File: src/rtl/lbist_tpg_ctrl_if.sv
// ----------------------------------------------------------------------------
// lbist_tpg_ctrl_if
//   Session/pattern bundle between the LBIST pattern generator controller and
//   whatever drives it (test sequencer) and reads it (CUT harness, comp).
//
//   master : the controller (lbist_tpg_ctrl)
//     in  start     session request
//     in  hold      stall pattern/index while running
//     in  res       registered mismatch bit from comp (1 = mismatch)
//     out pat_out   current pattern, [0:PAT_BITS-1], bit 0 is the MSB
//     out pat_valid pat_out is a live test pattern
//     out busy      session in progress (RUN or DRAIN)
//     out done      one-cycle end-of-session pulse
//     out fail      sticky mismatch verdict
//     out fail_idx  index of the first failing pattern
//   slave  : the sequencer/harness side, directions mirrored
// ----------------------------------------------------------------------------
interface lbist_tpg_ctrl_if #(
    parameter int PAT_BITS = 4,
    parameter int CNT_W    = 4
);
    logic                start;
    logic                hold;
    logic                res;
    logic [0:PAT_BITS-1] pat_out;
    logic                pat_valid;
    logic                busy;
    logic                done;
    logic                fail;
    logic [CNT_W-1:0]    fail_idx;

    modport master (
        input  start, hold, res,
        output pat_out, pat_valid, busy, done, fail, fail_idx
    );

    modport slave (
        output start, hold, res,
        input  pat_out, pat_valid, busy, done, fail, fail_idx
    );
endinterface

File: src/rtl/lbist_tpg_ctrl.sv
// ----------------------------------------------------------------------------
// lbist_tpg_ctrl
//   LBIST stimulus-side controller. On start it walks N_PATTERNS states of a
//   maximal-length LFSR onto pat_out, then folds the per-cycle mismatch bit
//   returned by comp into a sticky fail flag and the index of the first
//   failing pattern.
//
//   Ports:
//     clk    rising-edge clock
//     rst_n  asynchronous active-low reset (aborts a session, no done)
//     bus    lbist_tpg_ctrl_if.master: start/hold/res in,
//            pat_out/pat_valid/busy/done/fail/fail_idx out
// ----------------------------------------------------------------------------
module lbist_tpg_ctrl #(
    parameter int                  PAT_BITS   = 4,
    parameter logic [0:PAT_BITS-1] TAPS       = 4'b1100,
    parameter logic [0:PAT_BITS-1] SEED       = 4'b0001,
    parameter int                  N_PATTERNS = 15,
    parameter int                  CNT_W      = 4
) (
    input  logic             clk,
    input  logic             rst_n,
    lbist_tpg_ctrl_if.master bus
);

    localparam logic [1:0] S_IDLE  = 2'd0;
    localparam logic [1:0] S_RUN   = 2'd1;
    localparam logic [1:0] S_DRAIN = 2'd2;
    localparam logic [1:0] S_DONE  = 2'd3;

    localparam logic [CNT_W-1:0] LAST_IDX = CNT_W'(N_PATTERNS - 1);

    logic [1:0]          state;
    logic [0:PAT_BITS-1] pat;
    logic [CNT_W-1:0]    idx;
    logic                chk_valid;
    logic [CNT_W-1:0]    chk_idx;
    logic                fail;
    logic [CNT_W-1:0]    fail_idx;
    logic                run;
    logic                accept;

    // Fibonacci step: shift toward bit 0 (MSB), feedback enters at the LSB.
    function automatic logic [0:PAT_BITS-1] lfsr_step(input logic [0:PAT_BITS-1] p);
        logic fb;
        fb = ^(p & TAPS);
        return {p[1:PAT_BITS-1], fb};
    endfunction

    assign run    = (state == S_RUN);
    assign accept = (state == S_IDLE) && bus.start;

    // Stage 0: session FSM, pattern generator and pattern index
    always_ff @(posedge clk or negedge rst_n) begin
        if (!rst_n) begin
            state <= S_IDLE;
            pat   <= '0;
            idx   <= '0;
        end else begin
            case (state)
                S_IDLE: begin
                    if (bus.start) begin
                        state <= S_RUN;
                        pat   <= SEED;
                        idx   <= '0;
                    end
                end
                S_RUN: begin
                    if (!bus.hold) begin
                        // The last pattern is not stepped past; it simply
                        // stops being valid once we leave RUN.
                        if (idx == LAST_IDX) begin
                            state <= S_DRAIN;
                        end else begin
                            pat <= lfsr_step(pat);
                            idx <= idx + CNT_W'(1);
                        end
                    end
                end
                S_DRAIN: state <= S_DONE;
                default: state <= S_IDLE;
            endcase
        end
    end

    // Stage 1: align pattern index with comp's registered response, then
    // accumulate the verdict. A held pattern is rechecked every cycle.
    always_ff @(posedge clk or negedge rst_n) begin
        if (!rst_n) begin
            chk_valid <= 1'b0;
            chk_idx   <= '0;
            fail      <= 1'b0;
            fail_idx  <= '0;
        end else begin
            chk_valid <= run;
            chk_idx   <= idx;
            if (accept) begin
                fail     <= 1'b0;
                fail_idx <= '0;
            end else if (chk_valid && bus.res) begin
                fail <= 1'b1;
                if (!fail) begin
                    fail_idx <= chk_idx;
                end
            end
        end
    end

    assign bus.pat_out   = pat;
    assign bus.pat_valid = run;
    assign bus.busy      = run || (state == S_DRAIN);
    assign bus.done      = (state == S_DONE);
    assign bus.fail      = fail;
    assign bus.fail_idx  = fail_idx;

endmodule

File: src/flat_wrapper.sv
// flat-port wrapper written by rule: the top's interface ports become plain ports
module lbist_tpg_ctrl_flat 
#(
    parameter int                  PAT_BITS   = 4,
    parameter logic [0:PAT_BITS-1] TAPS       = 4'b1100,
    parameter logic [0:PAT_BITS-1] SEED       = 4'b0001,
    parameter int                  N_PATTERNS = 15,
    parameter int                  CNT_W      = 4
)
  (clk, rst_n, bus_start, bus_hold, bus_res, bus_pat_out, bus_pat_valid, bus_busy, bus_done, bus_fail, bus_fail_idx);
  lbist_tpg_ctrl_if #(.PAT_BITS(PAT_BITS), .CNT_W(CNT_W)) bus_i ();
  input  logic clk;
  input  logic rst_n;
  input wire logic [$bits(bus_i.start)-1:0] bus_start;
  input wire logic [$bits(bus_i.hold)-1:0] bus_hold;
  input wire logic [$bits(bus_i.res)-1:0] bus_res;
  output wire logic [$bits(bus_i.pat_out)-1:0] bus_pat_out;
  output wire logic [$bits(bus_i.pat_valid)-1:0] bus_pat_valid;
  output wire logic [$bits(bus_i.busy)-1:0] bus_busy;
  output wire logic [$bits(bus_i.done)-1:0] bus_done;
  output wire logic [$bits(bus_i.fail)-1:0] bus_fail;
  output wire logic [$bits(bus_i.fail_idx)-1:0] bus_fail_idx;
  assign bus_i.start = bus_start;
  assign bus_i.hold = bus_hold;
  assign bus_i.res = bus_res;
  assign bus_pat_out = bus_i.pat_out;
  assign bus_pat_valid = bus_i.pat_valid;
  assign bus_busy = bus_i.busy;
  assign bus_done = bus_i.done;
  assign bus_fail = bus_i.fail;
  assign bus_fail_idx = bus_i.fail_idx;
  lbist_tpg_ctrl #(.PAT_BITS(PAT_BITS), .TAPS(TAPS), .SEED(SEED), .N_PATTERNS(N_PATTERNS), .CNT_W(CNT_W)) u_core (.clk(clk), .rst_n(rst_n), .bus(bus_i));
endmodule
File: config.mk
export PLATFORM = asap7
export DESIGN_NAME = lbist_tpg_ctrl_flat
export DESIGN_NICKNAME = d
export VERILOG_FILES = /design/src/rtl/lbist_tpg_ctrl_if.sv /design/src/rtl/lbist_tpg_ctrl.sv /design/src/flat_wrapper.sv
export SDC_FILE = /design/constraint.sdc
export NUM_CORES = 1
export LEC_CHECK = 0
export ABC_AREA = 1
export BUFFER_PORTS_ARGS = -buffer_cell BUFx2_ASAP7_75t_R
export CAP_MARGIN = 25
export CORE_MARGIN = 1.2
export CORE_UTILIZATION = 45
export CORNER = TC
export CTS_CLUSTER_SIZE = 20
export DETAILED_ROUTE_END_ITERATION = 12
export GPL_ROUTABILITY_DRIVEN = 0
export HOLD_SLACK_MARGIN = 8.0
export PLACE_DENSITY = 0.73
export SLEW_MARGIN = 30
export SYNTH_ARGS = -nofsm -noshare
export SYNTH_HDL_FRONTEND = slang
export SYNTH_SLANG_ARGS = --single-unit
File: constraint.sdc
# times in ps, capacitances in fF
create_clock -name clk -period 460 [get_ports clk]
set_clock_uncertainty 20 [all_clocks]
set_input_delay 138 -clock clk [delete_from_list [all_inputs] [get_ports clk]]
set_output_delay 138 -clock clk [all_outputs]
set_load 2 [all_outputs]
## Yosys cells after proc, flatten, opt, wreduce, memory -nomap -nowiden

Cells that the tools add are included.

- Input bits: 5
- Register bits after elaboration: 20
- Logic and storage cells: 44

- Reduce and logical (&&, ||, !) cells: 10
- Muxes and demuxes: 17
- $add $sub $neg: 1
- Eq/ne operators: 9

Operators by type and width:

| operator | count |
|---|---|
| 4-bit 2-to-1 mux | 9 |
| 4-bit case mux with 2 select lines | 2 |
| 2-bit != test, second input constant | 5 |
| 2-bit 2-to-1 mux | 3 |
| 2-bit case mux with 3 select lines | 1 |
| 4-bit by 1-bit adder with 4-bit output, second input constant | 1 |
| 2-bit equality test, second input constant | 2 |
| 4-bit equality test, second input constant | 1 |
| 4-bit AND reduction | 1 |
| 2-bit nonzero test | 2 |
| 4-bit parity | 1 |
| 3-bit AND reduction | 1 |
| 2-bit by 1-bit equality test with 1-bit output, second input constant | 1 |
| 1-bit logical AND | 2 |
| 2-bit zero test | 1 |
| 1-bit 2-to-1 mux | 2 |
| 2-bit AND reduction | 1 |
| 1-bit logical OR | 1 |

## Longest topological paths before layout

Gate-level depths: netlist (run 1).

- Depth in word-level cells: 4
- Depth in mapped cells: 7
- Mapped depth without buffers: 7

## Worst setup path before layout (run 1)

No wires, ideal clock.

- Path kind: flip-flop to output port
- From: register u_core.state[1]
- To: output bus_busy
- Data arrival time: 142.0 ps
- Path slack: 160.0 ps
- Cell stages (with the launch flop): 4
- Cells stage by stage: DFFASRHQNx1 BUFx12f XNOR2x2 INVx1

- Cells in the longest elaborated chain, start to end: 2
- Elaborated cells on any way between the ends: 3

Ends and longest elaborated chain:

| what | RTL line | text |
|---|---|---|
| start, declared | lbist_tpg_ctrl.sv:33 | `logic [1:0] state;` |
| start signal, assigned | lbist_tpg_ctrl.sv:56 | `state <= S_IDLE;` |
| start signal, assigned | lbist_tpg_ctrl.sv:63 | `state <= S_RUN;` |
| start signal, assigned | lbist_tpg_ctrl.sv:73 | `state <= S_DRAIN;` |
| 2-bit by 1-bit equality test with 1-bit output or 2-bit equality test (tied branches) | lbist_tpg_ctrl.sv:50, lbist_tpg_ctrl.sv:111 |  |
| 1-bit logical OR * | lbist_tpg_ctrl.sv:111 | `assign bus.busy = run \|\| (state == S_DRAIN);` |
| end, declared | flat_wrapper.sv:19 | `output wire logic [$bits(bus_i.busy)-1:0] bus_busy;` |

Mark *: on every way between the ends. The rest lies on a longest branch, timed or not.

## Worst setup path in the final report (run 1)

- From: register u_core.state[0]
- To: output bus_busy

Same word-level chain as after synthesis.

==> results_dict.tcl, run 1 <==
set metrics [dict create \
    synth.ff_latch_count 20 \
    nFillCells 202 \
    syn_inst 117 \
    critical_path.top_delay_family "flip-flops" \
    hold_buffers 0 \
    total_leakage_power_nw 12.36 \
    grt_setup_unrepaired "false" \
    power.combinational.fraction_pct 57.9 \
    postCtsSetupRepairBufs 0 \
    final_layout_size_suffix_gt1_share_pct 30.72 \
    multiInputGateArea_um2 8.646 \
    antenna_cells_inserted 0 \
    share_clk_of_total_power_pct 7.7 \
    dieWidth_um 8.743 \
    grtUsageTotal_pct 4.630 \
    routed-wl-m4_um 17 \
    timing.final.hold_violations 0 \
    worst_ir_drop_vdd_uv 3247 \
    crit_path_start "u_core.state[0]$_DFFE_PN0P_" \
    grt-ovfl-total 0 \
    dieArea_um2 76.44 \
    drt-pass1-iter-count 2 \
    critical_path_peak_fanout 8 \
    worst_ep_required_time_ps 302 \
    timing.final.max_slew_violations 0 \
    post-route-min-period_ps 416.3 \
    timing.critical_path.arrival_ps 258 \
    route.detailed.drc 0 \
    worst_setup_ep_type "output port" \
    post_cts.resized_instances 0 \
    tritoncts "done" \
    critPathLaunchType "flip-flop" \
    avg_vias_per_cell 5.381 \
    max_freq_mhz 2402 \
    design.portCount 17 \
    avgSynthCellArea_um2 0.1548 \
    wl_m3_um 133 \
    slew_headroom_pct 56.84 \
    ys_seq_area_share_pct 41.87 \
    grt_pass1_wl_um 464 \
    critical_path.reg2reg.startpoint "u_core.state[0]$_DFFE_PN0P_" \
    synth_top_cells_by_area "DFFASRHQNx1 42%, NOR2x2 8.1%, NOR3x1 6.2%" \
    floorplan.core_area_um2 37.21 \
    clk_transition_reported_paths_ps 37 \
    setup_violations 0 \
    critical_path.max_stage_delay_ps 123 \
    clock_tree.buffer_depth 2 \
    synthDistinctLibCells 22 \
    cellPowerDensity_mw_per_mm2 15180 \
    cap_violations 0 \
    clock_sinks 20 \
    cts_inserted_buffers 3 \
    post_synth_instance_area_um2 18.11 \
    drt.antenna.violating_nets 0 \
    sw_frac_of_total_pct 47.93 \
    synth_top_cell_area_share_pct 41.87 \
    worst-r2r-setup-slack_ps 167 \
    finish.net_count 159 \
    die_y_um 8.743 \
    flow.area_growth_from_synthesis_pct 16.35 \
    area.sequential_um2 7.582 \
    routed_wire_length_per_instance_um 1.340 \
    critical_path.cell_chain "XNOR2x2, INVx1, BUFx2" \
    detailroute.via_count 1060 \
    worst_pin_slew_ps 138.1 \
    seqPwrFrac_pct 34.4 \
    result_of_the_run "finished, final reports clean" \
    grt_max_degree 21 \
    effective_utilization_at_floorplan_pct 48.67 \
    maxUsedRoutingLayer "M5" \
    min_path_type "flip-flop to flip-flop" \
    r2r_worst_path_depth 6 \
    finalWirelength_um 264 \
    clk_latency_ps 48 \
    synth-warning-count 1 \
    first_iter_violations 5 \
    critPathSlowestCell "DFFASRHQNx1" \
    critPathBufInv 2 \
    wl_m2_um 103 \
    placementRows 22 \
    worstSetupEndpoint "bus_busy" \
    rr_endpoint "u_core.idx[2]$_DFFE_PN0P_" \
    ctsHtreeMaxLevel 1 \
    worst-path-stages 3 \
    port_buffers 16 \
    fin_area_um2 21.07 \
    layout.cells.most_common_list "20 x INVx1, 20 x DFFASRHQNx1, 20 x TIEHIx1" \
    placed_cell_area_um2 20.78 \
    detailed_place_hpwl_um 215 \
    total_switching_power_uw 153.3 \
    synth_top_cell_by_area "DFFASRHQNx1" \
    setup.worst_path.class "flip-flop to output port" \
    first_global_vias 1040 \
    clock-root-buffer "BUFx2" \
    totalNegativeSetupSlack_ps 0 \
    timing.final.crit_share_pct 90.50 \
    internal_power_uw 166.6 \
]
## power groups by stage
stage                     sequential, mW  combinational (mW)  clock, mW
final                              0.110               0.185     0.0246
after global placement             0.111               0.185          0
after floorplan                    0.100               0.179          0
after detailed placement           0.112               0.187          0
after CTS                          0.110               0.188     0.0247
after global routing               0.112               0.197     0.0263
## final cells by class
cell class / instances / share of cell area (%)
timing repair buffer: 17 / 5.952
sequential: 20 / 35.99
clock buffer: 3 / 1.038
inverter: 23 / 5.398
multi-input combinational: 69 / 41.04
tap: 44 / 6.090
clock inverter: 1 / 0.3460
tie: 20 / 4.152
## worst min-delay path by stage
stage	startpoint	endpoint	cells after the start	slack, ps
global route	u_core.bus.fail_idx[2]$_DFFE_PN0P_	u_core.bus.fail_idx[2]$_DFFE_PN0P_	1	35
detailed placement	u_core.bus.fail_idx[2]$_DFFE_PN0P_	u_core.bus.fail_idx[2]$_DFFE_PN0P_	1	36
CTS	u_core.bus.fail_idx[2]$_DFFE_PN0P_	u_core.bus.fail_idx[2]$_DFFE_PN0P_	1	34
global placement	u_core.bus.fail_idx[1]$_DFFE_PN0P_	u_core.bus.fail_idx[1]$_DFFE_PN0P_	1	37
finish	u_core.bus.fail_idx[2]$_DFFE_PN0P_	u_core.bus.fail_idx[2]$_DFFE_PN0P_	1	34
floorplan	u_core.bus.fail_idx[0]$_DFFE_PN0P_	u_core.bus.fail_idx[0]$_DFFE_PN0P_	1	35
## state kept, by name (all words and copies together), names as in the netlist
signal / flops
u_core.idx: 4
u_core.bus.pat_out: 4
u_core.chk_valid: 1
u_core.state: 2
u_core.chk_idx: 4
u_core.bus.fail_idx: 4
u_core.bus.fail: 1
## synthesized netlist by cell type
master / instances
NOR3x1: 7
AND2x2: 1
DFFASRHQNx1: 20
XNOR2x2: 2
OR3x1: 5
NAND2x1: 6
NAND2x2: 3
INVx4: 1
INVx2: 1
AND3x1: 7
TIEHIx1: 1
OA21x2: 3
NOR2x2: 10
XOR2x2: 1
NOR2x1: 5
BUFx3: 2
BUFx12f: 2
AOI21x1: 8
OAI21x1: 8
INVx1: 20
INVx6: 1
NAND3x2: 3
## cell families (layout without fill, tap and decap cells)
group | after synthesis | count (layout) | synth area share (%)
and+or+nand+nor | 47 | 47 | 33.09
buffers and inverters | 27 | 44 | 10.14
DFF | 20 | 20 | 41.87
AOI/OAI and AO/OA | 19 | 19 | 12.00
xor gates and xnor gates | 3 | 3 | 2.657
other | 1 | 20 | 0.2415
## stage by stage
step	hold slack [ps]	setup slack [ps]	cells	utilization, %	power (mW)
2_1_floorplan	34.76	160.0	136	-	0.2798
3_3_place_gp	36.53	106.3	193	55.84	0.2966
3_5_place_dp	36.45	102.2	193	55.84	0.2996
4_1_cts	33.85	43.97	197	56.62	0.3230
5_1_grt	34.90	37.24	197	56.62	0.3348
6_report	33.52	43.70	197	56.62	0.3199
## layer usage
metal	GRT usage, %	vias up
M7	0	-
M6	0	0
M5	2.105	0
M4	1.651	13
M3	9.240	38
M2	9.665	597
M1	-	412
No activity file was read; power rests on OpenSTA's default activity.
==> inputs of run 2 (changes only) <==
--- a/config.mk
+++ b/config.mk
@@ -5,7 +5,6 @@
 export SDC_FILE = /design/constraint.sdc
 export NUM_CORES = 1
 export LEC_CHECK = 0
-export ABC_AREA = 1
 export BUFFER_PORTS_ARGS = -buffer_cell BUFx2_ASAP7_75t_R
 export CAP_MARGIN = 25
 export CORE_MARGIN = 1.2
@@ -15,7 +14,7 @@
 export DETAILED_ROUTE_END_ITERATION = 12
 export GPL_ROUTABILITY_DRIVEN = 0
 export HOLD_SLACK_MARGIN = 8.0
-export PLACE_DENSITY = 0.73
+export PLACE_DENSITY = 0.74
 export SLEW_MARGIN = 30
 export SYNTH_ARGS = -nofsm -noshare
 export SYNTH_HDL_FRONTEND = slang
==> results_dict.tcl, run 2 <==
set metrics [dict create \
    synthDistinctLibCells 28 \
    detailroute.via_count 914 \
    critPathLaunchType "flip-flop" \
    critical_path_peak_fanout 12 \
    total_leakage_power_nw 10.09 \
    route.detailed.drc 0 \
    dieWidth_um 8.060 \
    worst_hold_slack_ps 39.30 \
    critical_path.top_delay_family "flip-flops" \
    r2r_worst_path_depth 4 \
    worst_ep_required_time_ps 302 \
    critical_path.cell_chain "INVx1, AND2x2, BUFx2" \
    utilization_pct 56.59 \
    critPathSlowestCell "DFFASRHQNx1" \
    effective_utilization_at_floorplan_pct 47.55 \
    timing.final.crit_share_pct 84.63 \
    post_cts.resized_instances 0 \
    syn_inst 94 \
    placed_cell_area_um2 16.87 \
    layout.cells.most_common_list "20 x DFFASRHQNx1, 20 x TIEHIx1, 19 x BUFx2" \
    detailed_place_hpwl_um 166.2 \
    synth.most_common_cell "DFFASRHQNx1" \
    rr_endpoint "u_core.bus.pat_out[3]$_DFFE_PN0P_" \
    grt_pass1_wl_um 380 \
    nFillCells 156 \
    synth_ff_type "DFFASRHQNx1" \
    ys_seq_area_share_pct 52.58 \
    cts_inserted_buffers 3 \
    clock_sinks 20 \
    grt_setup_unrepaired "false" \
    timing.final.max_slew_violations 0 \
    avg_vias_per_cell 5.506 \
    asyncSetResetFlopFracSynth_pct 100.0 \
    critPathBufInv 2 \
    drt.antenna.violating_nets 0 \
    pre_cts_ws_ps 123.1 \
    drt-pass1-iter-count 3 \
    port_buffers 16 \
    routed_wire_length_per_instance_um 1.325 \
    slew_headroom_pct 70.93 \
    setup_violations 0 \
    finalWirelength_um 220 \
    clk_transition_reported_paths_ps 35 \
    antenna_cells_inserted 0 \
    critical_path.max_stage_delay_ps 101 \
    result_of_the_run "finished, final reports clean" \
    ctsHtreeMaxLevel 1 \
    cap_violations 0 \
    final_layout_size_suffix_gt1_share_pct 32.54 \
    clock_tree.buffer_depth 2 \
    clock-root-buffer "BUFx2" \
    synth_top_cell_by_area "DFFASRHQNx1" \
    synth.ff_latch_count 20 \
    synth-warning-count 1 \
    hold_start "u_core.bus.pat_out[2]$_DFFE_PN0P_" \
    setup_slack_ps 70.72 \
    placementRows 20 \
    fin_area_um2 17.16 \
    worst_pin_slew_ps 93.03 \
    synth_top_cell_area_share_pct 52.58 \
    post-route-min-period_ps 389.3 \
    cellPowerDensity_mw_per_mm2 15230 \
    floorplan.core_area_um2 30.33 \
    worst_setup_ep_type "output port" \
    hold_buffers 0 \
    timing.critical_path.arrival_ps 231 \
    netlist_top_cells_count "20 x DFFASRHQNx1, 14 x INVx1, 7 x NAND2x1, 7 x OAI21x1, 6 x OA21x2" \
    finish.net_count 132 \
    worst-r2r-setup-slack_ps 158 \
    flow.area_growth_from_synthesis_pct 19.01 \
    die_y_um 8.060 \
    worst_ir_drop_vdd_uv 6339 \
    setup.worst_path.class "flip-flop to output port" \
    dieArea_um2 64.96 \
    tritoncts "done" \
    grt-ovfl-total 0 \
    design.portCount 17 \
    min_path_type "flip-flop to flip-flop" \
    timing.final.hold_violations 0 \
    grtUsageTotal_pct 4.407 \
    avgSynthCellArea_um2 0.1534 \
    first_global_vias 884 \
    totalNegativeSetupSlack_ps 0 \
    clk_latency_ps 47 \
    min_to "u_core.bus.pat_out[2]$_DFFE_PN0P_" \
    first_iter_violations 56 \
    post_synth_instance_area_um2 14.42 \
    synth_top_cells_by_area "DFFASRHQNx1 53%, OAI21x1 5.7%, INVx1 4.2%" \
    max_freq_mhz 2569 \
    cells_on_worst_hold_path 1 \
    postCtsSetupRepairBufs 0 \
    critical_path.reg2reg.startpoint "u_core.state[1]$_DFFE_PN0P_" \
    grt_max_degree 21 \
]
[run 2: area by class of cell]
type                       count  area, um2  share of cell area (%)
clock buffer                   3     0.2187                   1.274
clock inverter                 1    0.07290                  0.4248
inverter                      18     0.8748                   5.098
multi-input combinational     48      5.205                   30.33
sequential                    20      7.582                   44.18
tap                           40      1.166                   6.797
tie                           20     0.8748                   5.098
timing repair buffer          16      1.166                   6.797
[run 2: power breakdown]
group	internal (mW)	switching (mW)	total [mW]
registers	0.0874	0.0283	0.116
clock network	0.00768	0.0161	0.0238
logic	0.0605	0.0612	0.122
[run 2: worst max path at each step]
stage	start	to	slack [ps]	cells past startpoint
final	u_core.state[0]$_DFFE_PN0P_	bus_pat_valid	71	3
after global routing	u_core.state[0]$_DFFE_PN0P_	bus_pat_valid	61	3
after CTS	u_core.state[0]$_DFFE_PN0P_	bus_pat_valid	70	3
after detailed placement	bus_hold	u_core.bus.pat_out[3]$_DFFE_PN0P_	123	4
after global placement	bus_hold	u_core.bus.pat_out[3]$_DFFE_PN0P_	127	4
after floorplan	u_core.state[0]$_DFFE_PN0P_	bus_pat_valid	159	3
[run 2: metrics by stage]
| step | total power, mW | instances |
|---|---|---|
| after floorplan | 0.2233 | 113 |
| after global placement | 0.2388 | 162 |
| after detailed placement | 0.2397 | 162 |
| after CTS | 0.2630 | 166 |
| after global routing | 0.2723 | 166 |
| final | 0.2613 | 166 |
[run 2: cell families after synthesis]
kind of cell,share of synthesized area [%]
AOI/OAI and AO/OA,17.49
xor gates and xnor gates,2.224
buffers and inverters,11.02
other,0.3033
DFF,52.58
and+or+nand+nor,16.38
[run 2: per-layer routing]
metal / track usage, % / vias to the layer above / wire length, um
M3: 8.628 / 55 / 109
M7: 0 / - / 0
M4: 1.612 / 13 / 18
M2: 9.234 / 494 / 80
M1: - / 352 / -
M5: 2.159 / 0 / 11
M6: 0 / 0 / 0
